$ cat src/rtl/fetch_unit_pkg.sv
// Shared definitions for the fetch unit: FSM encoding, default addresses and PC target helpers.
package fetch_unit_pkg;

    typedef enum logic [1:0] {
        IDLE  = 2'd0,
        FETCH = 2'd1,
        EXEC  = 2'd2
    } fetchState_t;

    localparam logic [31:0] DEFAULT_RESET_PC    = 32'h0040_0000;
    localparam logic [31:0] DEFAULT_TRAP_VECTOR = 32'h0040_0180;
    localparam logic [31:0] PC_STEP             = 32'd4;

    // Word-aligned signed branch displacement.
    function automatic logic [31:0] branchOffset(input logic [15:0] imm);
        return {{14{imm[15]}}, imm, 2'b00};
    endfunction

    // Region-relative jump: keeps the 256 MB segment of the sequential PC.
    function automatic logic [31:0] jumpTarget(input logic [31:0] pcPlus4,
                                               input logic [25:0] index);
        return {pcPlus4[31:28], index, 2'b00};
    endfunction

endpackage

$ cat src/rtl/fetch_unit_next_pc_calc.sv
// Combinational next-PC selection for the fetch unit (module next_pc_calc).
// Honours FETCH_INVOP_TRAP_EN: when defined, invOpcode redirects to TRAP_VECTOR.
module next_pc_calc
    import fetch_unit_pkg::*;
#(
    parameter logic [31:0] TRAP_VECTOR = DEFAULT_TRAP_VECTOR
) (
    input  logic [31:0] pc_plus4,
    input  logic [31:0] instr,
    input  logic        isJmp,
    input  logic        isBeq,
    input  logic        isBne,
    input  logic        invOpcode,
    input  logic        zero,
    output logic [31:0] next_pc
);

    logic        branchTaken;
    logic [31:0] jumpAddr;
    logic [31:0] branchAddr;
    logic [5:0]  unusedOpcField;

    assign unusedOpcField = instr[31:26];
    assign branchTaken    = (isBeq & zero) | (isBne & ~zero);
    assign jumpAddr       = jumpTarget(pc_plus4, instr[25:0]);
    assign branchAddr     = pc_plus4 + branchOffset(instr[15:0]);

`ifdef FETCH_INVOP_TRAP_EN
    always_comb begin
        next_pc = pc_plus4;
        if (invOpcode) begin
            next_pc = TRAP_VECTOR;
        end else if (isJmp) begin
            next_pc = jumpAddr;
        end else if (branchTaken) begin
            next_pc = branchAddr;
        end
    end
`else
    // Trap path compiled out: opcode check result and vector are deliberately dropped.
    logic [32:0] unusedTrapPath;
    assign unusedTrapPath = {invOpcode, TRAP_VECTOR};

    always_comb begin
        next_pc = pc_plus4;
        if (isJmp) begin
            next_pc = jumpAddr;
        end else if (branchTaken) begin
            next_pc = branchAddr;
        end
    end
`endif

endmodule

$ cat src/rtl/fetch_unit.sv
// Instruction fetch sequencer: IDLE -> FETCH (wait on imem_ready) -> EXEC (hold on stall).
// Optional invalid-opcode trap redirect is built only when FETCH_INVOP_TRAP_EN is defined.
//
// state | meaning
// IDLE  | post-reset bubble, no request
// FETCH | imem_req high at pc, waiting for imem_ready
// EXEC  | instr valid for decode/execute, advance pc when stall drops
module fetch_unit
    import fetch_unit_pkg::*;
#(
    parameter logic [31:0] RESET_PC    = DEFAULT_RESET_PC,
    parameter logic [31:0] TRAP_VECTOR = DEFAULT_TRAP_VECTOR
) (
    input  logic        clk,
    input  logic        rst,
    output logic        imem_req,
    output logic [31:0] imem_addr,
    input  logic        imem_ready,
    input  logic [31:0] imem_rdata,
    output logic [31:0] instr,
    output logic [5:0]  opc,
    output logic [5:0]  func,
    output logic        instr_valid,
    output logic [31:0] pc,
    output logic [31:0] pc_plus4,
    input  logic        isJmp,
    input  logic        isBeq,
    input  logic        isBne,
    input  logic        invOpcode,
    input  logic        zero,
    input  logic        stall,
    output logic        trap
);

    fetchState_t state;
    fetchState_t nextState;
    logic [31:0] nextPc;
    logic        execAdvance;
    logic        fetchDone;

    always_ff @(posedge clk) begin
        if (rst) begin
            state <= IDLE;
        end else begin
            state <= nextState;
        end
    end

    always_comb begin
        nextState   = state;
        imem_req    = 1'b0;
        instr_valid = 1'b0;
        execAdvance = 1'b0;
        fetchDone   = 1'b0;
        case (state)
            IDLE: begin
                nextState = FETCH;
            end
            FETCH: begin
                imem_req = 1'b1;
                if (imem_ready) begin
                    fetchDone = 1'b1;
                    nextState = EXEC;
                end
            end
            EXEC: begin
                instr_valid = 1'b1;
                if (!stall) begin
                    execAdvance = 1'b1;
                    nextState   = FETCH;
                end
            end
            default: begin
                nextState = IDLE;
            end
        endcase
    end

    always_ff @(posedge clk) begin
        if (rst) begin
            pc    <= RESET_PC;
            instr <= '0;
        end else begin
            if (fetchDone) begin
                instr <= imem_rdata;
            end
            if (execAdvance) begin
                pc <= nextPc;
            end
        end
    end

    assign imem_addr = pc;
    assign pc_plus4  = pc + PC_STEP;
    assign opc       = instr[31:26];
    assign func      = instr[5:0];

    next_pc_calc #(
        .TRAP_VECTOR (TRAP_VECTOR)
    ) u_nextPc (
        .pc_plus4  (pc_plus4),
        .instr     (instr),
        .isJmp     (isJmp),
        .isBeq     (isBeq),
        .isBne     (isBne),
        .invOpcode (invOpcode),
        .zero      (zero),
        .next_pc   (nextPc)
    );

`ifdef FETCH_INVOP_TRAP_EN
    // Pulse lines up with the first FETCH cycle at the trap vector.
    always_ff @(posedge clk) begin
        if (rst) begin
            trap <= 1'b0;
        end else begin
            trap <= execAdvance & invOpcode;
        end
    end
`else
    assign trap = 1'b0;
`endif

endmodule
$ cat config.mk
export PLATFORM = asap7
export DESIGN_NAME = fetch_unit
export DESIGN_NICKNAME = d
export VERILOG_FILES = /design/src/rtl/fetch_unit_pkg.sv /design/src/rtl/fetch_unit_next_pc_calc.sv /design/src/rtl/fetch_unit.sv
export SDC_FILE = /design/constraint.sdc
export NUM_CORES = 1
export LEC_CHECK = 0
export BUFFER_PORTS_ARGS = -buffer_cell BUFx4_ASAP7_75t_R
export CAP_MARGIN = 20
export CORE_MARGIN = 1.2
export CORE_UTILIZATION = 45
export CORNER = BC
export DETAILED_ROUTE_END_ITERATION = 16
export PLACE_DENSITY = 0.73
export SLEW_MARGIN = 10
export SYNTH_ARGS = -nofsm -noshare
export SYNTH_HDL_FRONTEND = slang
export SYNTH_SLANG_ARGS = --single-unit
$ cat constraint.sdc
# times in ps, capacitances in fF
create_clock -name clk -period 1060 [get_ports clk]
set_input_delay 212 -clock clk [delete_from_list [all_inputs] [get_ports clk]]
set_output_delay 212 -clock clk [all_outputs]
set_load 0.5 [all_outputs]
After elaboration in Yosys (flattened, before gate mapping)
Cells that the tools add are included.
Widths: inputs -> output; s select.
{ "word_totals": {"regBits": 66, "input_bits": 41, "out_inout_bits": 143, "elab_cells": 26} }
{ "op_classes": {"n_addsub": 2, "eq_ne": 4, "n_mux": 11, "n_bitwise": 4, "n_reduce_logical": 2} }
{ "op_table": {"columns": ["operator", "count"], "rows": [
  ["$mux 32", 2],
  ["$add 32x3->32 const B", 1],
  ["$add 32x32->32", 1],
  ["$mux 1", 6],
  ["$pmux 2 s3", 1],
  ["$mux 2", 2],
  ["$ne 2x2->1 const B", 2],
  ["$and 1x1->1", 2],
  ["$eq 2x1->1 const B", 1],
  ["$eq 2x2->1 const B", 1],
  ["$logic_not 2->1", 1],
  ["$reduce_and 2->1", 1],
  ["$not 1->1", 1],
  ["$or 1x1->1", 1]
]} }

Longest topological paths before layout
Gate-level depths: netlist of the first run.
{ "logic_depth": {"ltp_word": 5, "ltp_mapped": 15, "ltp_nobuf": 14} }

Cells and area by module
A second synthesis of the first run with hierarchy kept.
{ "unflattened": {"hier_cells": 759, "hier_area_um2": 88.034} }
{ "by_module_without_submodules": {"columns": ["module", "n_inst", "cells_per_inst", "area_each_um2", "seq_area_each_um2"], "rows": [
  ["fetch_unit", 1, 414, 49.441, 19.246],
  ["next_pc_calc", 1, 345, 38.593, 0.000]
]} }

Worst setup path after synthesis of the first run
No wires, ideal clock.
{ "synth_timing": {"path_kind": "reg2out", "startpoint": "register pc[5], in the netlist imem_addr[5]", "endpoint": "output pc_plus4[31]", "t_arrival_ps": 250.8, "required_ps": 848.0, "setup_slack_ps": 597.2, "path_stages_with_launch": 11, "n_path_buf": 3, "cell_sequence": "DFFHQNx1 BUFx6f OR5x1 BUFx6f NOR3x1 NAND2x1 BUFx2 OR4x1 OR3x1 NOR2x1 XNOR2x2"} }
{ "synth_via": {"elab_chain_len": 1} }
{ "synth_lines": {"columns": ["element", "line_no", "rtl"], "rows": [
  ["start: declaration", "fetch_unit.sv:24", "output logic [31:0] pc,"],
  ["start signal: assignment", "fetch_unit.sv:88", "pc <= nextPc;"],
  ["$add 32x3->32", "fetch_unit.sv:94", "assign pc_plus4 = pc + PC_STEP;"],
  ["end: declaration", "fetch_unit.sv:25", "output logic [31:0] pc_plus4,"]
]} }
Every way passes these cells.

Worst setup path after layout of the first run
{ "layout_timing": {"startpoint": "register pc[2], in the netlist imem_addr[2]", "endpoint": "output pc_plus4[24]"} }
Same word-level chain as after synthesis.

==> results.md, run 1 <==
* Final-stage net count at 999
* Worst setup skew after layout at 2.740 ps
* Final global-route overflow total at 0
* Detail Route Antenna Nets at 0
* H-tree depth reported by CTS at 3
* Syn avg cell area at 0.1142 sq um
* Most common library cells after synthesis: BUFx2_ASAP7_75t_R, INVx1_ASAP7_75t_R, AO21x1_ASAP7_75t_R
* Initial Utilization at 45.95%
* P per Cell Area at 2354 nW/um^2
* Filler Cell Count at 1192
* Mapped cell area at 98.77 sq um
* Setup repair after global routing missed its margin: no
* Overall track demand over capacity in global routing at 10.76%
* Clock insertion delay at the later pin of the skew report at 48 ps
* Distinct cells, synth at 45
* Number of buffers inserted during clock tree synthesis at 9
* VDD IR-drop max at 0.0007012 V
* DRC marker count from the first detailed-route iteration at 234
* Final critical-path share of the clock period at 62.35%
* Ratio of routed vias to standard cells at 8.110
* Part of the Yosys area used for sequential elements at 18.90%
* Type of the most critical hold path: reg2reg
* Maximum net fanout on the critical path at 14
* Routed via count at 8662
* Area share of and/or/nand/nor cells after synthesis at 25.85%
* Number of standard cells after synthesis at 865
* Largest net degree at the start of global routing at 45
* Top-count cell post-synth: BUFx2_ASAP7_75t_R
* Final hold violation count at 0
* Initial DRT Pass Iterations at 4
* Total negative slack for setup checks at 0 ps
* Vias in the first global route at 7777
* Avg WL per Cell at 2.535 um
* Total of endpoints with negative setup slack in the final report at 0
* Worst-Margin Slew at 215.7 ps
* Antenna Diode Count at 0
* CP Data Required Time at 848 ps
* Number of buffers inserted to repair setup after CTS at 0
* Worst setup EP type: output pin
* Number of input and output port buffers inserted at 175
* Overall power of the completed layout at 269.9 uW
* Number of non-filler instances in the completed layout at 1068
* Result of the run: finished clean
* Clock sink total at 64
* Io pins at 184
* Y dimension of the die at 17.21 um
* Fraction of layout cells with a size suffix above 1 at 44.48%
* Fmax at 1513 MHz
* Post-layout minimum cycle time at 660.9 ps
* Total DRC errors in the routed layout at 0
* Main area contributors after synthesis: DFFHQNx1_ASAP7_75t_R, OA211x2_ASAP7_75t_R, BUFx2_ASAP7_75t_R
* M4 wire length at 291 um
* Count of final max-slew check failures at 0
* CTS tree: built
* Detailed-routing wirelength on M2 at 1.000 mm
* Warnings, synthesis at 1
* Combinational family with the most area after synthesis: compound AO/OA/AOI/OAI gates
* Width of the chip at 17.21 um
* Aggregate routed wire length at 2.707 mm
* Routed length on M3 at 1.302 mm
* Total of cells resized after clock tree synthesis at 0
* Area enclosed by the die boundary at 296.3 sq um
* Async set or reset register ratio after synthesis at 0%
* Leakage power summed over all cells at 79.61 nW
* Headroom to the max-slew limit at 32.59%
* Floorplan row count at 54
* Largest buffer count on any clock path at 2
* Area fraction of the dominant cell type after synthesis at 18.90%
* Clock transition at path regs at 17 ps
* Complex-gate fraction of the synthesized area at 33.82%
* Top routing layer in use: M5
* Area growth, synth to finish at 16.08%
* Critical Path AT at 449 ps
* Number of flip-flops and latches in the synthesized netlist at 64
* First-pass GRT wire length at 4.122 mm
* RePlAce Congestion at 0.6046
* Synthesized-area fraction occupied by xor and xnor cells at 7.854%
* Synthesized-area fraction occupied by adder cells at 1.211%
* Core footprint at 214.9 sq um
* Hold buffer count at cts at 0
* Total placed cells including tap cells at 1051
* Yosys top cell by area: DFFHQNx1_ASAP7_75t_R
* HPWL reported at the end of detailed placement at 1.978 mm
* Primary FF master, synth: DFFHQNx1_ASAP7_75t_R
* Max-Cap Viols at 0
* Root buf cell: BUFx4_ASAP7_75t_R
* Classification of the worst setup path: reg2out
* Setup crit start kind: register
## metrics by stage
stage	worst slack (ps)	area (sq um)	hold WS, ps	utilization (%)
after global placement	465.7	112.2	44.96	52.21
after floorplan	597.2	99.03	43.19	-
after detailed placement	463.3	112.2	45.63	52.21
after global routing	384.4	114.6	48.89	53.34
after CTS	408.5	114.4	46.46	53.20
final	399.1	114.6	46.42	53.34
## layout by cell type (no fill, tap or decap), types with 10 or more instances in the layout
cell,instances
BUFx4_ASAP7_75t_R,184
INVx1_ASAP7_75t_R,89
AO21x1_ASAP7_75t_R,79
DFFHQNx1_ASAP7_75t_R,64
OA211x2_ASAP7_75t_R,61
OR3x1_ASAP7_75t_R,48
OA21x2_ASAP7_75t_R,46
XNOR2x2_ASAP7_75t_R,42
NAND2x1_ASAP7_75t_R,40
AND2x2_ASAP7_75t_R,35
NOR2x1_ASAP7_75t_R,30
AND3x1_ASAP7_75t_R,22
OR2x2_ASAP7_75t_R,20
AO221x1_ASAP7_75t_R,19
OR4x1_ASAP7_75t_R,18
OAI21x1_ASAP7_75t_R,17
NOR3x1_ASAP7_75t_R,14
AOI21x1_ASAP7_75t_R,13
AND4x1_ASAP7_75t_R,11
AOI211x1_ASAP7_75t_R,11
AO32x1_ASAP7_75t_R,10
## critical path: stages, from the launching register on
cell	delay [ps]
DFFHQNx1_ASAP7_75t_R	65
OR5x1_ASAP7_75t_R	65
NOR3x1_ASAP7_75t_R	69
NAND2x1_ASAP7_75t_R	63
NOR2x1_ASAP7_75t_R	32
AO21x1_ASAP7_75t_R	38
INVx1_ASAP7_75t_R	28
BUFx4_ASAP7_75t_R	25
## final cells by class
type / count / area [sq um] / area share, %
repair buffers: 179 / 18.33 / 15.99
inverters: 93 / 4.184 / 3.650
flip-flops and latches: 64 / 18.66 / 16.28
clock buffers: 15 / 2.129 / 1.857
multi-input cells: 602 / 67.88 / 59.21
tie cells: 7 / 0.3062 / 0.2671
well taps: 108 / 3.149 / 2.747
## layer usage
metal | up-vias | track usage (%)
M7 | - | 0
M1 | 3209 | -
M5 | 0 | 3.091
M2 | 4684 | 24.68
M4 | 140 | 2.619
M3 | 629 | 21.77
M6 | 0 | 0
## state kept, by name (all words and copies together) (netlist names)
register / flops
imem_addr: 30
state: 2
instr: 32
## where the power goes
| group | total [mW] | internal (mW) | switching [mW] |
|---|---|---|---|
| Clock | 0.0875 | 0.0511 | 0.0364 |
| Sequential | 0.104 | 0.0973 | 0.00623 |
| Combinational | 0.0789 | 0.0435 | 0.0353 |
| Total | 0.270 | 0.192 | 0.0779 |
## final timing paths
kind / from / endpoint / slack [ps] / cells after the start
setup / recovery: imem_addr[2]$_SDFFE_PP0P_ / pc_plus4[24] / 399 / 7
hold / removal: imem_addr[14]$_SDFFE_PP0P_ / imem_addr[14]$_SDFFE_PP0P_ / 46 / 1
setup reg to reg: imem_addr[2]$_SDFFE_PP0P_ / imem_addr[31]$_SDFFE_PP0P_ / 571 / 11
hold reg to reg: imem_addr[14]$_SDFFE_PP0P_ / imem_addr[14]$_SDFFE_PP0P_ / 46 / 1
## cell families (layout without fill, tap and decap cells)
kind of cell / count (synthesis) / in the layout
buffers and inverters: 198 / 287
adder cells (fa/ha/maj): 8 / 8
AND/OR/NAND/NOR: 262 / 262
other: 1 / 7
AO/OA/AOI/OAI: 284 / 284
XOR/XNOR: 48 / 48
flip-flops: 64 / 64
No activity file was read; power rests on OpenSTA's default activity.
==> inputs of run 2 (changes only) <==
--- a/config.mk
+++ b/config.mk
@@ -11,7 +11,7 @@
 export CORE_UTILIZATION = 45
 export CORNER = BC
 export DETAILED_ROUTE_END_ITERATION = 16
-export PLACE_DENSITY = 0.73
+export PLACE_DENSITY = 0.75
 export SLEW_MARGIN = 10
 export SYNTH_ARGS = -nofsm -noshare
 export SYNTH_HDL_FRONTEND = slang
==> constraint.sdc (replaced) <==
# times in ps, capacitances in fF
create_clock -name clk -period 580 [get_ports clk]
set_input_delay 116 -clock clk [delete_from_list [all_inputs] [get_ports clk]]
set_output_delay 116 -clock clk [all_outputs]
set_load 0.5 [all_outputs]
==> results.md, run 2 (synthesis gave the netlist of run 1 again) <==
* Fmax at 1923 MHz
* Y dimension of the die at 17.21 um (unchanged)
* Setup repair after global routing missed its margin: no
* Fraction of layout cells with a size suffix above 1 at 44.48% (unchanged)
* Peak-usage layer in the global routing report: M2
* Final global-route overflow total at 0 (unchanged)
* CP Data Required Time at 464 ps (-384 ps)
* Root buf cell: BUFx4_ASAP7_75t_R
* Type of the most critical hold path: reg2reg
* M2 GRT Util at 23.37% (-1.3 points)
* Detail Route Antenna Nets at 0 (unchanged)
* Avg WL per Cell at 2.510 um (-0.96%)
* Largest delay contributor family on the critical path: simple AND/OR/NAND/NOR gates
* Io pins at 184 (unchanged)
* Depth of the worst register-to-register path at 12 (+1)
* Worst setup skew after layout at 4.043 ps (+1.303 ps)
* P per Cell Area at 4313 nW/um^2 (+83%)
* Filler Cell Count at 1179 (-1.1%)
* Result of the run: finished clean
* Routed via count at 8521 (-1.6%)
* Width of the chip at 17.21 um (unchanged)
* RePlAce Congestion at 0.5946 (-1.7%)
* Initial Utilization at 45.95% (unchanged)
* HPWL reported at the end of detailed placement at 1.981 mm (+0.16%)
* Worst-Margin Slew at 230.7 ps (+14.98 ps)
* CP cell instances: OR5x1 > BUFx3 > NOR3x1 > NAND2x1 > OR4x1 > OR3x1 > NOR2x1 > XNOR2x2 > BUFx4
* Max-Cap Viols at 0 (unchanged)
* First-pass GRT wire length at 4.098 mm (-0.58%)
* Max stage delay cell, worst path: DFFHQNx1_ASAP7_75t_R
* VDD IR-drop max at 0.001540 V (+120%)
* Most flops, register: instr
* CTS tree: built
* Cell depth of the worst setup path at 9 (+2)
* Setup crit start kind: register
* Final critical-path share of the clock period at 89.65%
* H-tree depth reported by CTS at 3 (unchanged)
* Count of buffering cells on the critical path with inverters included at 2 (unchanged)
* Area enclosed by the die boundary at 296.3 sq um (unchanged)
* Flip-flop count of the largest register, all copies and words added at 32 (unchanged)
* Core footprint at 214.9 sq um (unchanged)
* Floorplan row count at 54 (unchanged)
* Total negative slack for setup checks at 0 ps (unchanged)
* Routing usage on M3 at 21.62% (-0.15 points)
* Area growth, synth to finish at 15.93%
* Leakage power summed over all cells at 79.27 nW (-0.44%)
* Commonest cells after routing, fill and taps aside: BUFx4_ASAP7_75t_R, INVx1_ASAP7_75t_R, AO21x1_ASAP7_75t_R
* Aggregate routed wire length at 2.681 mm (-0.96%)
* Antenna Diode Count at 0 (unchanged)
* Largest net degree at the start of global routing at 36 (-20%)
* Number of cells traversed by the worst hold path at 1 (unchanged)
* Vias in the first global route at 7943 (+2.1%)
* Number of buffers inserted to repair setup after CTS at 0 (unchanged)
* DRC marker count from the first detailed-route iteration at 284 (+21%)
* Clock insertion delay at the later pin of the skew report at 49 ps (about the same)
* Final-stage net count at 998 (-0.10%)
* Total DRC errors in the routed layout at 0 (unchanged)
* Post-layout minimum cycle time at 520.0 ps
* Area after detailed placement at 112.3 sq um (about the same)
* Count of final max-slew check failures at 0 (unchanged)
* Final design area excluding fillers at 114.5 sq um (-0.13%)
* Clock sink total at 64 (unchanged)
* Hold buffer count at cts at 0 (unchanged)
* Overall track demand over capacity in global routing at 10.67% (-0.089 points)
* Headroom to the max-slew limit at 27.91% (-4.7 points)
* Number of buffers inserted during clock tree synthesis at 9 (unchanged)
* Classification of the worst setup path: reg2out
* Number of input and output port buffers inserted at 175 (unchanged)
* Largest buffer count on any clock path at 2 (unchanged)
* Maximum net fanout on the critical path at 14 (unchanged)
* Initial DRT Pass Iterations at 4 (unchanged)
* Worst setup EP type: output pin
* Total of endpoints with negative setup slack in the final report at 0 (unchanged)
* Clock transition at path regs at 18 ps (about the same)
* CP max stage delay at 63 ps (-6 ps)
* Total of cells resized after clock tree synthesis at 0 (unchanged)
* Commonest non-fill, non-tap cell in the layout: BUFx4_ASAP7_75t_R
* Final hold violation count at 0 (unchanged)
* Ratio of routed vias to standard cells at 7.978 (-1.6%)
* M4 track demand over resource at 2.684% (+0.065 points)
* Critical Path AT at 404 ps (-45 ps)
run 2: worst paths after layout:
| path | startpoint | end | slack (ps) |
|---|---|---|---|
| setup reg to reg | imem_addr[4]$_SDFFE_PP0P_ | imem_addr[31]$_SDFFE_PP0P_ | 135 |
| hold / removal | imem_addr[14]$_SDFFE_PP0P_ | imem_addr[14]$_SDFFE_PP0P_ | 46 |
| setup / recovery | imem_addr[2]$_SDFFE_PP0P_ | pc_plus4[31] | 60 |
| hold reg to reg | imem_addr[14]$_SDFFE_PP0P_ | imem_addr[14]$_SDFFE_PP0P_ | 46 |
run 2: final cells by class:
type                       instances  area (sq um)  share of cell area (%)
tap                              108         3.149                   2.751
inverter                          93         4.184                   3.655
clock inverter                     2        0.1750                  0.1528
tie                                7        0.3062                  0.2674
clock buffer                      14         2.012                   1.757
timing repair buffer             178         18.12                   15.83
sequential                        64         18.66                   16.30
multi-input combinational        602         67.88                   59.29
run 2: per-layer routing:
metal	wire [um]	vias up
M1	-	3208
M2	978	4555
M3	1287	600
M4	268	152
M5	142	4
M6	0	2
M7	4	-
run 2: stage by stage:
| step | utilization [%] | worst slack (ps) | power [mW] | cells | hold WS (ps) |
|---|---|---|---|---|---|
| finish | 53.27 | 60.00 | 0.4938 | 1068 | 46.29 |
| global route | 53.27 | 45.21 | 0.5062 | 1068 | 48.81 |
| CTS | 53.27 | 65.42 | 0.4939 | 1068 | 46.43 |
| detailed placement | 52.25 | 121.6 | 0.3383 | 1052 | 46.12 |
| global placement | 52.25 | 122.0 | 0.3374 | 1052 | 45.06 |
| floorplan | - | 182.1 | 0.2987 | 871 | 43.19 |
run 2: power breakdown:
part           leakage, nW  switching [mW]  internal (mW)  total [mW]
clock network         1.86          0.0697         0.0914       0.161
logic                 67.0          0.0663         0.0794       0.146
registers             10.4         0.00923          0.178       0.187
==> inputs of run 3 (changes only) <==
--- a/config.mk
+++ b/config.mk
@@ -12,6 +12,8 @@
 export CORNER = BC
 export DETAILED_ROUTE_END_ITERATION = 16
 export PLACE_DENSITY = 0.75
+export REMOVE_ABC_BUFFERS = 1
+export SKIP_LAST_GASP = 1
 export SLEW_MARGIN = 10
 export SYNTH_ARGS = -nofsm -noshare
 export SYNTH_HDL_FRONTEND = slang
==> results.md, run 3 (synthesis gave the netlist of run 1 again) <==
* Area enclosed by the die boundary at 296.3 sq um (unchanged)
* Worst setup skew after layout at 3.391 ps (-0.6516 ps)
* Clock transition at path regs at 19 ps (about the same)
* Vias in the first global route at 7837 (-1.3%)
* Flip-flop count of the largest register, all copies and words added at 32 (unchanged)
* Max-Cap Viols at 0 (unchanged)
* Width of the chip at 17.21 um (unchanged)
* Register Area at 18.66 sq um (unchanged)
* Io pins at 184 (unchanged)
* Area of the multi-input gates at 67.88 sq um (unchanged)
* Overall power of the completed layout at 474.6 uW (-3.9%)
* Core footprint at 214.9 sq um (unchanged)
* Commonest cells after routing, fill and taps aside: BUFx4_ASAP7_75t_R, INVx1_ASAP7_75t_R, AO21x1_ASAP7_75t_R
* CP max stage delay at 81 ps (+18 ps)
* Number of input and output port buffers inserted at 175 (unchanged)
* Count of buffering cells on the critical path with inverters included at 1 (-1)
* CTS tree: built
* Overall track demand over capacity in global routing at 10.39% (-0.28 points)
* Routed via count at 8647 (+1.5%)
* Detail Route Antenna Nets at 0 (unchanged)
* DRC marker count from the first detailed-route iteration at 282 (-0.70%)
* Register share of total power at 39.3% (+1.5 points)
* Floorplan row count at 54 (unchanged)
* Leakage power summed over all cells at 78.96 nW (-0.38%)
* Net Switching at 149.8 uW (+3.1%)
* Total DRC errors in the routed layout at 0 (unchanged)
* Number of buffers inserted to repair setup after CTS at 0 (unchanged)
* CP Data Required Time at 464 ps (about the same)
* Aggregate routed wire length at 2.636 mm (-1.7%)
* RePlAce Congestion at 0.5932 (-0.24%)
* Fmax at 1982 MHz (+3.0%)
* HPWL reported at the end of detailed placement at 1.936 mm (-2.3%)
* Placement Setup Slack at 130.4 ps (+8.808 ps)
* Largest net degree at the start of global routing at 36 (unchanged)
* Worst setup EP type: output pin
* Largest buffer count on any clock path at 2 (unchanged)
* Count of final max-slew check failures at 0 (unchanged)
* CP cell instances: OR5x1 > NOR3x1 > NAND2x1 > OR4x1 > OR3x1 > NOR2x1 > XNOR2x2 > BUFx4
* VDD IR-drop max at 0.001156 V (-25%)
* Area after detailed placement at 112.4 sq um (about the same)
* Critical Path AT at 389 ps (-15 ps)
* Minimum hold slack at 45.86 ps (-0.4271 ps)
* Combinational share of power at 30.6% (+1.1 points)
* Largest delay contributor family on the critical path: simple AND/OR/NAND/NOR gates
* Sw frac at 31.56% (+2.1 points)
* Number of buffers inserted during clock tree synthesis at 9 (unchanged)
* Final-stage net count at 999 (+0.10%)
* Fraction of layout cells with a size suffix above 1 at 44.54% (+0.058 points)
* Final critical-path share of the clock period at 87.00% (-2.7 points)
* Ratio of routed vias to standard cells at 8.089 (+1.4%)
* Least setup slack across all paths after layout at 75.39 ps (+15.39 ps)
* Y dimension of the die at 17.21 um (unchanged)
* Type of the most critical hold path: reg2reg
* Final design area excluding fillers at 114.3 sq um (-0.19%)
* First-pass GRT wire length at 4.005 mm (-2.3%)
* Initial Utilization at 45.95% (unchanged)
* Setup crit start kind: register
* Post-layout minimum cycle time at 504.6 ps (-15.39 ps)
* Total negative slack for setup checks at 0 ps (unchanged)
* Clock sink total at 64 (unchanged)
* Root buf cell: BUFx4_ASAP7_75t_R
* Headroom to the max-slew limit at 29.14% (+1.2 points)
* Setup repair after global routing missed its margin: no
* Result of the run: finished clean
* Initial DRT Pass Iterations at 4 (unchanged)
* Worst-Margin Slew at 226.8 ps (-3.925 ps)
* Share of total power in the clock network at 30.1% (-2.5 points)
* Pint at 324.8 uW (-6.8%)
* Maximum net fanout on the critical path at 14 (unchanged)
* Hold buffer count at cts at 0 (unchanged)
* Clock insertion delay at the later pin of the skew report at 49 ps (about the same)
* P per Cell Area at 4153 nW/um^2 (-3.7%)
* Final global-route overflow total at 0 (unchanged)
* Classification of the worst setup path: reg2out
* H-tree depth reported by CTS at 3 (unchanged)
* Filler Cell Count at 1159 (-1.7%)
* Avg WL per Cell at 2.466 um (-1.8%)
* Area growth, synth to finish at 15.71%
* Most flops, register: instr
* Max stage delay cell, worst path: OR5x1_ASAP7_75t_R
* Antenna Diode Count at 0 (unchanged)
* Commonest non-fill, non-tap cell in the layout: BUFx4_ASAP7_75t_R
* Final hold violation count at 0 (unchanged)
* Total of cells resized after clock tree synthesis at 0 (unchanged)
* Total of endpoints with negative setup slack in the final report at 0 (unchanged)
-- run 3: cell types whose count changed in the layout (fill, tap and decap cells not counted) --
cell,before,now
INVx3_ASAP7_75t_R,2,1
INVx6_ASAP7_75t_R,0,1
INVx5_ASAP7_75t_R,2,4
BUFx4f_ASAP7_75t_R,1,0
BUFx3_ASAP7_75t_R,3,4
BUFx24_ASAP7_75t_R,1,0
-- run 3: path summary, 6_finish.rpt --
kind         slack, ps                    endpoint                        from  cells after the start
max reg2reg        123  imem_addr[31]$_SDFFE_PP0P_   imem_addr[2]$_SDFFE_PP0P_                     12
min reg2reg         46  imem_addr[14]$_SDFFE_PP0P_  imem_addr[14]$_SDFFE_PP0P_                      1
min                 46  imem_addr[14]$_SDFFE_PP0P_  imem_addr[14]$_SDFFE_PP0P_                      1
max                 75                pc_plus4[31]   imem_addr[2]$_SDFFE_PP0P_                      8
-- run 3: final cells by class --
cell class                 count  area share (%)
clock buffer                  12           1.276
clock inverter                 4          0.3700
inverter                      93           3.662
multi-input combinational    602           59.40
sequential                    64           16.33
tap                          108           2.756
tie                            7          0.2679
timing repair buffer         179           15.94
-- run 3: through the flow --
step           cells  util, %
5_1_grt         1069    53.17
3_3_place_gp    1053    52.29
2_1_floorplan    766        -
3_5_place_dp    1053    52.29
4_1_cts         1069    53.17
6_report        1069    53.17
-- run 3: layer usage --
metal	vias to the layer above	routed length [um]	GRT usage (%)
M1	3211	-	-
M2	4663	992	23.70
M3	657	1250	20.60
M4	116	301	3.244
M5	0	91	2.983
M6	0	0	0
M7	-	0	0
-- run 3: power groups by stage --
stage	clock network, mW	logic, mW	registers (mW)
finish	0.143	0.145	0.187
CTS	0.144	0.145	0.187
global placement	0	0.144	0.193
floorplan	0	0.0926	0.193
detailed placement	0	0.145	0.193
global route	0.150	0.151	0.187
